File: config.mk
export PLATFORM = ihp-sg13g2
export DESIGN_NAME = branch_sequencer
export DESIGN_NICKNAME = d
export VERILOG_FILES = /design/src/rtl/branch_sequencer.sv
export SDC_FILE = /design/constraint.sdc
export NUM_CORES = 1
export LEC_CHECK = 0
export ABC_CLOCK_PERIOD_IN_PS = 3500
export BUFFER_PORTS_ARGS = -buffer_cell sg13g2_buf_2
export CELL_PAD_IN_SITES_DETAIL_PLACEMENT = 2
export CELL_PAD_IN_SITES_GLOBAL_PLACEMENT = 2
export CORE_MARGIN = 20
export CORE_UTILIZATION = 38
export CTS_BUF_LIST = sg13g2_buf_8
export DETAILED_ROUTE_END_ITERATION = 16
export PLACE_DENSITY = 0.88
export SYNTH_ARGS = -nofsm -noshare
export SYNTH_HDL_FRONTEND = slang
export SYNTH_SLANG_ARGS = --single-unit
export TNS_END_PERCENT = 100
File: constraint.sdc
create_clock -name clk -period 3.5 [get_ports clk]
set_clock_uncertainty 0.1 [all_clocks]
set_input_delay 0.7 -clock clk [delete_from_list [all_inputs] [get_ports clk]]
set_output_delay 0.7 -clock clk [all_outputs]
set_load 0.05 [all_outputs]
File: src/rtl/branch_sequencer.sv
// Control-step generator for the branch instruction class (brzr/brnz/brpl/brmi).
// Sequences fetch, condition evaluation and conditional PC update, with fetch timeout and trap.
module branch_sequencer #(
    parameter int unsigned          OPCODE_W       = 5,
    parameter logic [OPCODE_W-1:0]  BR_OPCODE      = OPCODE_W'(5'b10010),
    parameter bit                   MEM_HANDSHAKE  = 1'b1,
    parameter int unsigned          TIMEOUT        = 15,
    parameter bit                   SKIP_NOT_TAKEN = 1'b1,
    parameter int unsigned          CNT_W          = 16
) (
    input  logic                clk,
    input  logic                clr,
    input  logic                run,
    input  logic                mem_ready,
    input  logic [OPCODE_W-1:0] ir_opcode,
    input  logic                con_ff,
    output logic                PCout,
    output logic                MARin,
    output logic                IncPC,
    output logic                Read,
    output logic                MDRin,
    output logic                MDRout,
    output logic                IRin,
    output logic                Gra,
    output logic                Rout,
    output logic                CONin,
    output logic                Yin,
    output logic                Cout,
    output logic                BRANCH,
    output logic                Zin,
    output logic                Zlowout,
    output logic                PCin,
    output logic [3:0]          step,
    output logic                done,
    output logic                illegal,
    output logic                fetch_err,
    output logic [CNT_W-1:0]    taken_cnt,
    output logic [CNT_W-1:0]    skip_cnt
);

    localparam logic [3:0] IDLE = 4'd0;
    localparam logic [3:0] T0   = 4'd1;
    localparam logic [3:0] T1   = 4'd2;
    localparam logic [3:0] T2   = 4'd3;
    localparam logic [3:0] T3   = 4'd4;
    localparam logic [3:0] T4   = 4'd5;
    localparam logic [3:0] T5   = 4'd6;
    localparam logic [3:0] T6   = 4'd7;
    localparam logic [3:0] TRAP = 4'd8;

    localparam int unsigned WAIT_W = $clog2(TIMEOUT + 1);

    logic [3:0]        state_q, state_d;
    logic [WAIT_W-1:0] wait_q, wait_d;
    logic              ferr_q, ferr_d;
    logic [CNT_W-1:0]  taken_q, taken_d;
    logic [CNT_W-1:0]  skip_q, skip_d;

    logic is_branch;
    logic skip_path;

    assign is_branch = (ir_opcode == BR_OPCODE);
    assign skip_path = SKIP_NOT_TAKEN && !con_ff;

    always_comb begin
        state_d = state_q;
        wait_d  = wait_q;
        ferr_d  = ferr_q;
        taken_d = taken_q;
        skip_d  = skip_q;
        case (state_q)
            IDLE: begin
                if (run && !ferr_q) state_d = T0;
            end
            T0: begin
                state_d = T1;
                wait_d  = '0;
            end
            T1: begin
                // mem_ready on the last allowed cycle still completes the fetch
                if (!MEM_HANDSHAKE || mem_ready) begin
                    state_d = T2;
                end else if (wait_q == WAIT_W'(TIMEOUT - 1)) begin
                    ferr_d  = 1'b1;
                    state_d = IDLE;
                end else begin
                    wait_d = wait_q + WAIT_W'(1);
                end
            end
            T2: state_d = T3;
            T3: state_d = is_branch ? T4 : TRAP;
            TRAP: state_d = IDLE;
            T4: begin
                if (skip_path) begin
                    skip_d  = skip_q + CNT_W'(1);
                    state_d = run ? T0 : IDLE;
                end else begin
                    state_d = T5;
                end
            end
            T5: state_d = T6;
            T6: begin
                if (con_ff) taken_d = taken_q + CNT_W'(1);
                else        skip_d  = skip_q + CNT_W'(1);
                state_d = run ? T0 : IDLE;
            end
            default: state_d = IDLE;
        endcase
    end

    always_ff @(posedge clk) begin
        if (!clr) begin
            state_q <= IDLE;
            wait_q  <= '0;
            ferr_q  <= 1'b0;
            taken_q <= '0;
            skip_q  <= '0;
        end else begin
            state_q <= state_d;
            wait_q  <= wait_d;
            ferr_q  <= ferr_d;
            taken_q <= taken_d;
            skip_q  <= skip_d;
        end
    end

    // Only one of PCout/Rout/MDRout/Zlowout is raised in any state.
    always_comb begin
        PCout   = 1'b0;
        MARin   = 1'b0;
        IncPC   = 1'b0;
        Read    = 1'b0;
        MDRin   = 1'b0;
        MDRout  = 1'b0;
        IRin    = 1'b0;
        Gra     = 1'b0;
        Rout    = 1'b0;
        CONin   = 1'b0;
        Yin     = 1'b0;
        Cout    = 1'b0;
        BRANCH  = 1'b0;
        Zin     = 1'b0;
        Zlowout = 1'b0;
        PCin    = 1'b0;
        done    = 1'b0;
        illegal = 1'b0;
        case (state_q)
            T0: begin
                PCout = 1'b1;
                MARin = 1'b1;
            end
            T1: begin
                IncPC = (wait_q == '0);
                Read  = 1'b1;
                MDRin = 1'b1;
            end
            T2: begin
                MDRout = 1'b1;
                IRin   = 1'b1;
            end
            T3: begin
                Gra   = is_branch;
                Rout  = is_branch;
                CONin = is_branch;
            end
            TRAP: illegal = 1'b1;
            T4: begin
                if (skip_path) begin
                    done = 1'b1;
                end else begin
                    PCout = 1'b1;
                    Yin   = 1'b1;
                end
            end
            T5: begin
                Cout   = 1'b1;
                BRANCH = 1'b1;
                Zin    = 1'b1;
            end
            T6: begin
                Zlowout = 1'b1;
                PCin    = con_ff;
                done    = 1'b1;
            end
            default: ;
        endcase
    end

    assign step      = state_q;
    assign fetch_err = ferr_q;
    assign taken_cnt = taken_q;
    assign skip_cnt  = skip_q;

endmodule

==> flow_summary_export.csv, run 1 <==
group,metric,value,unit
detailed_routing,drt-pass1-iter-count,4,
placed_design,place_ws,1.32,ns
setup_path,arrival,1.44,ns
die,start_util,40.2,%
clock_tree,clk_pin_slew,0.03,ns
detailed_routing,vias_per_cell,5.33,
timing,slew_viol_final,0,
die,row_count,26,
global_routing,antenna_found_initial,0,
detailed_routing,wl,9590,um
timing,tightest_slew,0.504,ns
timing,finalHoldViolCount,0,
clock_tree,hold_buffers,0,
layout,drive_gt1_share,21.2,%
timing,fin_tns_setup,0,ns
placed_design,port_buffers,64,
timing,max-slew-margin-rel,79.9,%
timing,max_clock_freq,446,MHz
detailed_routing,vias,1962,
detailed_routing,route.detailed.drc,0,
synthesis,synth_top_area_share,49.3,%
global_routing,grt_use_total,6.65,%
detailed_routing,wire_per_inst,26.1,um
timing,worst_slack,1.26,ns
synthesis,yosys_most_used_dff,"dfrbpq_1",
setup_path,crit_family,"simple AND/OR/NAND/NOR gates",
die,core-area,10100,um^2
clock_tree,clock-root-buffer,"buf_8",
synthesis,yosys_register_bits,41,
status,run_status,"finished clean",
synthesis,ys_types,31,
layout,num-fill-cells,675,
timing,rsz0062_at_grt,"no",
timing,drv_fanout,0,
die,taps,0,
synthesis,avgSynthCellArea,16.1,um^2
synthesis,synthTopCellsByArea,"dfrbpq_1, nor2_1, xor2_1",
synthesis,synth_cells,253,
synthesis,yosysMostFrequentCell,"nor2_1",
setup_path,worstSetupPathType,"reg2out",
die,design.die.area,20600,um^2
die,die_w,144,um
clock_tree,cts_buffers,9,
job,cap_violations,0,
placed_design,globalplace.congestion,0.484,
die,die-height,144,um
hold_path,hold_class,"reg2reg",
setup_path,cp_max_fo,7,
detailed_routing,final_antenna_net_count,0,
synthesis,synthTopCellsByCount,"nor2_1, dfrbpq_1, nand2_1, xor2_1, xnor2_1",
layout,nNetsFinal,373,
clock_tree,cts_resized,0,
detailed_routing,drtIter0Drc,119,
setup_path,crit_buf_inv,2,
global_routing,grt_max_degree,9,
clock_tree,numClockSinks,41,
synthesis,ys_seq_area_share,49.3,%
setup_path,required,2.70,ns
pwr,pwr_density_cell,204,nW/um^2
setup_path,crit_path_start_kind,"register",
clock_tree,cts_tree,"done",
global_routing,grt_pass1_vias,2092,
timing,finalCriticalPeriod,2.24,ns
synthesis,netlist_area,4080,um^2
timing,setup-violations-final,0,
placed_design,dp_hpwl,7480,um
setup_path,cp_slowest_cell,"nor3_1",
layout,num_antenna_cells,0,
pwr,p_leak,0.326,uW
setup_path,path_cells,"buf_1 > nand2b_1 > nor3_1 > and2_1 > buf_2",
die,ios,65,
clock_tree,postCtsSetupBuffers,0,
pwr,peakVddDrop,1.89,mV
global_routing,grt_pass1_wl,14900,um
setup_path,worstSetupEndpointType,"output pin",
setup_path,worst_path_largest_cell_delay,0.41,ns
timing,period_share,64.1,%
synthesis,yosysTopAreaCell,"dfrbpq_1",
clock_tree,cts_htree_levels,3,
global_routing,grt-ovfl-total,0,
clock_tree,cts_buffer_depth,2,
synthesis,ys_warn_count,1,
layout,area.growth.synth_to_final,25.6,%
clock_tree,insertion_delay,0.17,ns
==> per-stage QoR <==
step | total power [uW] | util [%] | instances | hold slack (ns) | instance area (um^2)
after CTS | 1050 | 50.4 | 368 | 0.204 | 5120
final | 1050 | 50.4 | 368 | 0.203 | 5120
after floorplan | 699 | - | 293 | 0.193 | 4370
after global routing | 1080 | 50.4 | 368 | 0.226 | 5120
after global placement | 720 | 48.0 | 352 | 0.194 | 4870
after detailed placement | 722 | 48.0 | 352 | 0.195 | 4870
==> cell usage in the layout (no fill, tap or decap), drive strengths merged <==
cell,count
a21o,1
a21oi,10
a22oi,2
and2,6
and3,3
and4,5
buf,84
dfrbpq,41
inv,19
mux2,1
nand2,20
nand2b,3
nand3,10
nand3b,3
nand4,10
nor2,50
nor2b,3
nor3,8
nor4,8
o21ai,7
or2,1
or4,1
tiehi,41
xnor2,14
xor2,17
==> cells by family (layout without fill, tap and decap cells) <==
group	count (synthesis)	count (layout)	share of synthesized area, %
XOR/XNOR	31	31	11.0
AO/OA/AOI/OAI	20	20	4.63
other	1	41	0.178
flip-flops	41	41	49.3
AND/OR/NAND/NOR	131	131	28.9
multiplexers	1	1	0.445
buffers and inverters	28	103	5.52
==> cell type report <==
cell class                 instances  area (um^2)  area share [%]
timing repair buffer              75          660            12.9
clock inverter                     7         38.1           0.745
clock buffer                       9          212            4.15
multi-input combinational        183         1830            35.9
sequential                        41         2010            39.3
inverter                          12         65.3            1.28
tie                               41          298            5.82
==> flip-flops by register name, indices dropped and copies added, names as in the netlist <==
signal / flops
wait_q: 4
skip_cnt: 16
taken_cnt: 16
fetch_err: 1
step: 4
==> power by group <==
group | switching [uW] | internal (uW)
Sequential | 2.68 | 639
Combinational | 55.7 | 20.1
Clock | 133 | 195
Total | 192 | 854
==> metal layers <==
layer	up-vias	track usage [%]	share of wire (%)	wire [um]
Metal2	891	19.0	61	5850
Metal4	0	0	0.44	42
Metal5	-	0	0	0
Metal3	9	8.87	39	3700
Metal1	1062	-	-	-
==> final timing paths <==
check / start / to / slack (ns) / cells past startpoint
worst max-delay path: step[2]$_SDFFE_PN0P_ / IncPC / 1.26 / 5
worst min-delay path: fetch_err$_SDFFE_PN0P_ / fetch_err$_SDFFE_PN0P_ / 0.20 / 2
worst max register to register: step[0]$_SDFFE_PN0P_ / skip_cnt[15]$_SDFFE_PN0P_ / 1.70 / 7
worst min register to register: fetch_err$_SDFFE_PN0P_ / fetch_err$_SDFFE_PN0P_ / 0.20 / 2
==> worst reg2reg max path: cells and delay by family, from the launching register on <==
kind                   cells  stage delay, ns
buffers and inverters      2            0.40
AND/OR/NAND/NOR            4            0.83
XOR/XNOR                   1            0.12
flip-flops                 1            0.24
No activity file was read; power rests on OpenSTA's default activity.
==> run 2: changes to the inputs <==
--- a/config.mk
+++ b/config.mk
@@ -5,15 +5,15 @@
 export SDC_FILE = /design/constraint.sdc
 export NUM_CORES = 1
 export LEC_CHECK = 0
-export ABC_CLOCK_PERIOD_IN_PS = 3500
+export ABC_CLOCK_PERIOD_IN_PS = 2090
 export BUFFER_PORTS_ARGS = -buffer_cell sg13g2_buf_2
 export CELL_PAD_IN_SITES_DETAIL_PLACEMENT = 2
 export CELL_PAD_IN_SITES_GLOBAL_PLACEMENT = 2
 export CORE_MARGIN = 20
-export CORE_UTILIZATION = 38
+export CORE_UTILIZATION = 35
 export CTS_BUF_LIST = sg13g2_buf_8
 export DETAILED_ROUTE_END_ITERATION = 16
-export PLACE_DENSITY = 0.88
+export PLACE_DENSITY = 0.82
 export SYNTH_ARGS = -nofsm -noshare
 export SYNTH_HDL_FRONTEND = slang
 export SYNTH_SLANG_ARGS = --single-unit
==> constraint.sdc (replaced) <==
create_clock -name clk -period 2.09 [get_ports clk]
set_clock_uncertainty 0.1 [all_clocks]
set_input_delay 0.418 -clock clk [delete_from_list [all_inputs] [get_ports clk]]
set_output_delay 0.418 -clock clk [all_outputs]
set_load 0.05 [all_outputs]
==> run 2 against run 1 <==
Count of clock-buffer cells in the layout stayed put. Flip-flop and latch count stayed put. Die area increased by 6.2%. Via count decreased by 1.5%. Sequential power up 67%. Cell count increased by 1.1%. Register-to-register slack lost 1.2 ns. Sequential share of layout area decreased by 0.30 points. Critical endpoint is now MARin.
==> flow_summary_export.csv, run 2 (synthesized netlist as in run 1, its figures left out) <==
group,metric,value,unit
status,run_status,"finished clean",
placed_design,port_buffers,64,
hold_path,hold_class,"reg2reg",
detailed_routing,metal3_length,4040,um
global_routing,grt_pass1_vias,2160,
placed_design,place_ws,0.383,ns
clock_tree,insertion_delay,0.17,ns
global_routing,grt_pass1_wl,14500,um
detailed_routing,wl_metal4,18,um
clock_tree,numClockSinks,41,
clock_tree,cts_htree_levels,3,
detailed_routing,wire_per_inst,24.9,um
timing,tightest_slew,0.371,ns
pwr,p_leak,0.373,uW
setup_path,worstSetupPathType,"reg2out",
setup_path,crit_path_start_kind,"register",
layout,nNetsFinal,377,
layout,final_common_cell,"buf_2",
global_routing,antenna_found_initial,0,
setup_path,ff2ff_setup_slack,0.47,ns
timing,setup-violations-final,0,
detailed_routing,final_antenna_net_count,0,
global_routing,grt-ovfl-total,0,
layout,final_cell_mix,"buf_2, nor2_1, dfrbpq_1, tiehi, nand2_1",
die,start_util,37.1,%
timing,period_share,85.3,%
clock_tree,clk_pin_slew,0.03,ns
detailed_routing,drt-pass1-iter-count,4,
clock_tree,hold_buffers,0,
setup_path,cp_max_fo,8,
clock_tree,clock-root-buffer,"buf_8",
timing,slew_viol_final,0,
pwr,pwr_density_cell,339,nW/um^2
die,die_w,148,um
layout,postLayoutCoreUtil,47.0,%
detailed_routing,vias,1933,
setup_path,r2r_cells,6,
detailed_routing,route.detailed.drc,0,
timing,drv_fanout,0,
timing,finalCriticalPeriod,1.78,ns
die,ios,65,
clock_tree,cts_resized,0,
timing,finalHoldViolCount,0,
pwr,p_total,1750,uW
global_routing,grt_max_degree,9,
layout,num_antenna_cells,0,
setup_path,required,1.57,ns
clock_tree,cts_buffer_depth,2,
placed_design,globalplace.congestion,0.532,
timing,max_clock_freq,561,MHz
timing,fin_tns_setup,0,ns
timing,rsz0062_at_grt,"no",
die,taps,0,
setup_path,rr_startpoint,"step[3]$_SDFFE_PN0P_",
detailed_routing,wl_metal2,5220,um
detailed_routing,vias_per_cell,5.20,
global_routing,grt_use_total,5.94,%
placed_design,dp_hpwl,7410,um
die,die-height,148,um
timing,worst_slack,0.307,ns
job,cap_violations,0,
timing,max-slew-margin-rel,85.2,%
die,core-area,11000,um^2
setup_path,rr_endpoint,"skip_cnt[9]$_SDFFE_PN0P_",
detailed_routing,drtIter0Drc,70,
die,design.die.area,21900,um^2
clock_tree,cts_buffers,9,
setup_path,arrival,1.26,ns
layout,area.growth.synth_to_final,26.5,%
hold_path,hold_depth,2,
clock_tree,cts_tree,"done",
detailed_routing,wl,9270,um
hold_path,hp-start,"fetch_err$_SDFFE_PN0P_",
pwr,peakVddDrop,3.61,mV
clock_tree,postCtsSetupBuffers,0,
die,row_count,27,
setup_path,worstSetupEndpointType,"output pin",
hold_path,worstHoldEndpoint,"fetch_err$_SDFFE_PN0P_",
layout,drive_gt1_share,21.2,%
==> run 2: cell type report <==
type | count | area, um^2
Inverter | 12 | 65.3
Clock inverter | 7 | 38.1
Clock buffer | 9 | 212
Tie cell | 41 | 298
Timing Repair Buffer | 79 | 689
Fill cell | 746 | 5820
Multi-Input combinational cell | 183 | 1850
Sequential cell | 41 | 2010
==> run 2: how the worst max path moves through the flow <==
stage	start	endpoint	slack [ns]	cells after the start
after detailed placement	con_ff	skip_cnt[9]$_SDFFE_PN0P_	0.38	7
final	step[0]$_SDFFE_PN0P_	MARin	0.31	5
after CTS	step[0]$_SDFFE_PN0P_	MARin	0.29	5
after global placement	con_ff	skip_cnt[9]$_SDFFE_PN0P_	0.43	7
after floorplan	step[1]$_SDFFE_PN0P_	IncPC	0.004	4
after global routing	step[0]$_SDFFE_PN0P_	MARin	0.18	5
==> run 2: metrics by stage <==
step	cell area [um^2]	cells	hold WS, ns
finish	5160	372	0.228
global placement	4910	356	0.199
CTS	5160	372	0.231
global route	5160	372	0.261
detailed placement	4910	356	0.214
floorplan	4380	293	0.193
==> run 2: power breakdown <==
group	switching, uW	internal, uW	total, uW
logic	92.7	34.4	127
registers	4.17	1070	1070
clock network	220	326	547
total	317	1430	1750
==> run 2: critical path, cell delays in order (launching register included) <==
cell and delay, ns:
dfrbpq_1 0.19, buf_1 0.16, nor2b_2 0.18, nand3_1 0.29, inv_1 0.11, buf_2 0.17
==> run 2: routing by layer <==
layer | global-route usage, % | up-vias | share of wire, %
Metal2 | 15.5 | 863 | 56
Metal5 | 0 | - | 0
Metal1 | - | 1064 | -
Metal4 | 0 | 0 | 0.19
Metal3 | 9.04 | 6 | 44
==> run 3: changes to the inputs <==
--- a/config.mk
+++ b/config.mk
@@ -5,15 +5,15 @@
 export SDC_FILE = /design/constraint.sdc
 export NUM_CORES = 1
 export LEC_CHECK = 0
-export ABC_CLOCK_PERIOD_IN_PS = 2090
+export ABC_CLOCK_PERIOD_IN_PS = 2050
 export BUFFER_PORTS_ARGS = -buffer_cell sg13g2_buf_2
 export CELL_PAD_IN_SITES_DETAIL_PLACEMENT = 2
 export CELL_PAD_IN_SITES_GLOBAL_PLACEMENT = 2
 export CORE_MARGIN = 20
-export CORE_UTILIZATION = 35
+export CORE_UTILIZATION = 38
 export CTS_BUF_LIST = sg13g2_buf_8
 export DETAILED_ROUTE_END_ITERATION = 16
-export PLACE_DENSITY = 0.82
+export PLACE_DENSITY = 0.88
 export SYNTH_ARGS = -nofsm -noshare
 export SYNTH_HDL_FRONTEND = slang
 export SYNTH_SLANG_ARGS = --single-unit
==> constraint.sdc (replaced) <==
create_clock -name clk -period 2.05 [get_ports clk]
set_clock_uncertainty 0.1 [all_clocks]
set_input_delay 0.41 -clock clk [delete_from_list [all_inputs] [get_ports clk]]
set_output_delay 0.41 -clock clk [all_outputs]
set_load 0.005 [all_outputs]
==> run 3 against run 2 <==
Via count grew 3.4%. Largest cell class unchanged. Count of clock-buffer cells in the layout unchanged. Non-clock buffer count unchanged. Critical endpoint is now PCout. Critical path depth did not move. Routed wire length rose by 10%.
==> flow_summary_export.csv, run 3 (synthesized netlist as in run 1, its figures left out) <==
group,metric,value,unit
setup_path,crit_path_start_kind,"register",
pwr,p_seq_share,62.0,%
layout,drive_gt1_share,21.0,%
layout,nNetsFinal,377,
detailed_routing,drtIter0Drc,114,
setup_path,worstSetupPathType,"reg2out",
pwr,p_total,1770,uW
clock_tree,cts_tree,"done",
detailed_routing,final_antenna_net_count,0,
placed_design,port_buffers,64,
status,run_status,"finished clean",
setup_path,worst_path_largest_cell_delay,0.28,ns
global_routing,grt_pass1_vias,2240,
detailed_routing,route.detailed.drc,0,
die,ios,65,
clock_tree,cts_buffers,9,
timing,max_clock_freq,577,MHz
timing,tightest_slew,0.343,ns
clock_tree,hold_buffers,0,
setup_path,path_cells,"buf_1 > nor2b_2 > nand3_1 > o21ai_1 > buf_2",
global_routing,use_metal3,9.29,%
setup_path,cp_max_fo,7,
pwr,power.switching,309,uW
die,core-area,10100,um^2
layout,final_cell_mix,"buf_2, nor2_1, dfrbpq_1, tiehi, nand2_1",
timing,fin_tns_setup,0,ns
layout,multi_input_area,1830,um^2
detailed_routing,wire_per_inst,27.5,um
clock_tree,cts_buffer_depth,2,
timing,finalHoldViolCount,0,
pwr,combPwrFrac,5.6,%
pwr,swShare,17.5,%
timing,finalCriticalPeriod,1.73,ns
setup_path,arrival,1.22,ns
pwr,p_leak,0.326,uW
timing,period_share,84.5,%
pwr,internal_power,1460,uW
timing,slew_viol_final,0,
timing,drv_fanout,0,
clock_tree,cts_resized,0,
timing,max-slew-margin-rel,86.3,%
die,start_util,40.2,%
clock_tree,clock-root-buffer,"buf_8",
clock_tree,numClockSinks,41,
timing,setup-violations-final,0,
placed_design,dp_hpwl,7440,um
die,row_count,26,
layout,final_cells,372,
hold_path,hold_class,"reg2reg",
die,taps,0,
job,cap_violations,0,
clock_tree,clk_pin_slew,0.03,ns
global_routing,antenna_found_initial,0,
setup_path,required,1.54,ns
placed_design,globalplace.congestion,0.483,
timing,whs,0.206,ns
pwr,peakVddDrop,3.35,mV
pwr,pwr_density_cell,344,nW/um^2
global_routing,metal2_usage,20.0,%
global_routing,grt-busiest-layer,"Metal2",
clock_tree,postCtsSetupBuffers,0,
global_routing,grt_use_metal4,0,%
global_routing,grt_max_degree,9,
setup_path,worstSetupEndpointType,"output pin",
layout,num-fill-cells,666,
layout,area.growth.synth_to_final,26.3,%
layout,seqCellArea,2010,um^2
clock_tree,cts_htree_levels,3,
clock_tree,insertion_delay,0.18,ns
layout,final_common_cell,"buf_2",
timing,rsz0062_at_grt,"no",
detailed_routing,wl,10200,um
die,design.die.area,20600,um^2
placed_design,placed_cells,356,
die,die-height,144,um
pwr,clkPwrFrac,32.4,%
layout,postLayoutCoreUtil,50.7,%
detailed_routing,vias_per_cell,5.37,
global_routing,grt_use_total,6.98,%
global_routing,grt-ovfl-total,0,
detailed_routing,vias,1999,
die,die_w,144,um
detailed_routing,drt-pass1-iter-count,4,
layout,num_antenna_cells,0,
setup_path,cp_slowest_cell,"nand3_1",
global_routing,grt_pass1_wl,15600,um
run 3: cell count changes in the layout (fill, tap and decap cells not counted):
| cell | change |
|---|---|
| nor4_1 | +1 |
| nor4_2 | -1 |
run 3: path summary, 6_finish.rpt:
path	startpoint	endpoint	slack (ns)	cells past startpoint
min reg2reg	fetch_err$_SDFFE_PN0P_	fetch_err$_SDFFE_PN0P_	0.21	2
max	step[0]$_SDFFE_PN0P_	PCout	0.32	5
min	fetch_err$_SDFFE_PN0P_	fetch_err$_SDFFE_PN0P_	0.21	2
max reg2reg	step[0]$_SDFFE_PN0P_	skip_cnt[9]$_SDFFE_PN0P_	0.51	6
run 3: final cells by class:
type / instances / share of cell area, %
Clock buffer: 9 / 4.13
Clock inverter: 7 / 0.740
Inverter: 12 / 1.27
Multi-Input combinational cell: 183 / 35.6
Sequential cell: 41 / 39.0
Tie cell: 41 / 5.78
Timing Repair Buffer: 79 / 13.4
run 3: power groups by stage:
stage	registers, uW	clock network, uW	logic [uW]
6_report	1100	572	99.3
3_5_place_dp	1110	0	97.2
5_1_grt	1100	613	111
4_1_cts	1100	583	98.3
2_1_floorplan	1100	0	59.6
3_3_place_gp	1110	0	94.2
run 3: metrics by stage:
| stage | setup slack [ns] | cell area (um^2) |
|---|---|---|
| floorplan | 0.616 | 4370 |
| global placement | 0.423 | 4900 |
| detailed placement | 0.350 | 4900 |
| CTS | 0.318 | 5150 |
| global route | 0.237 | 5150 |
| finish | 0.318 | 5150 |
run 3: critical path: cells and delay by family (launching register included):
family	cells	cell delay (ns)
AOI/OAI and AO/OA	1	0.12
DFF	1	0.25
and+or+nand+nor	2	0.45
buffers and inverters	2	0.23
run 3: layer usage:
| metal | routed length [um] | share of wire [%] |
|---|---|---|
| Metal2 | 6240 | 61 |
| Metal3 | 3940 | 39 |
| Metal4 | 25 | 0.24 |
| Metal5 | 0 | 0 |
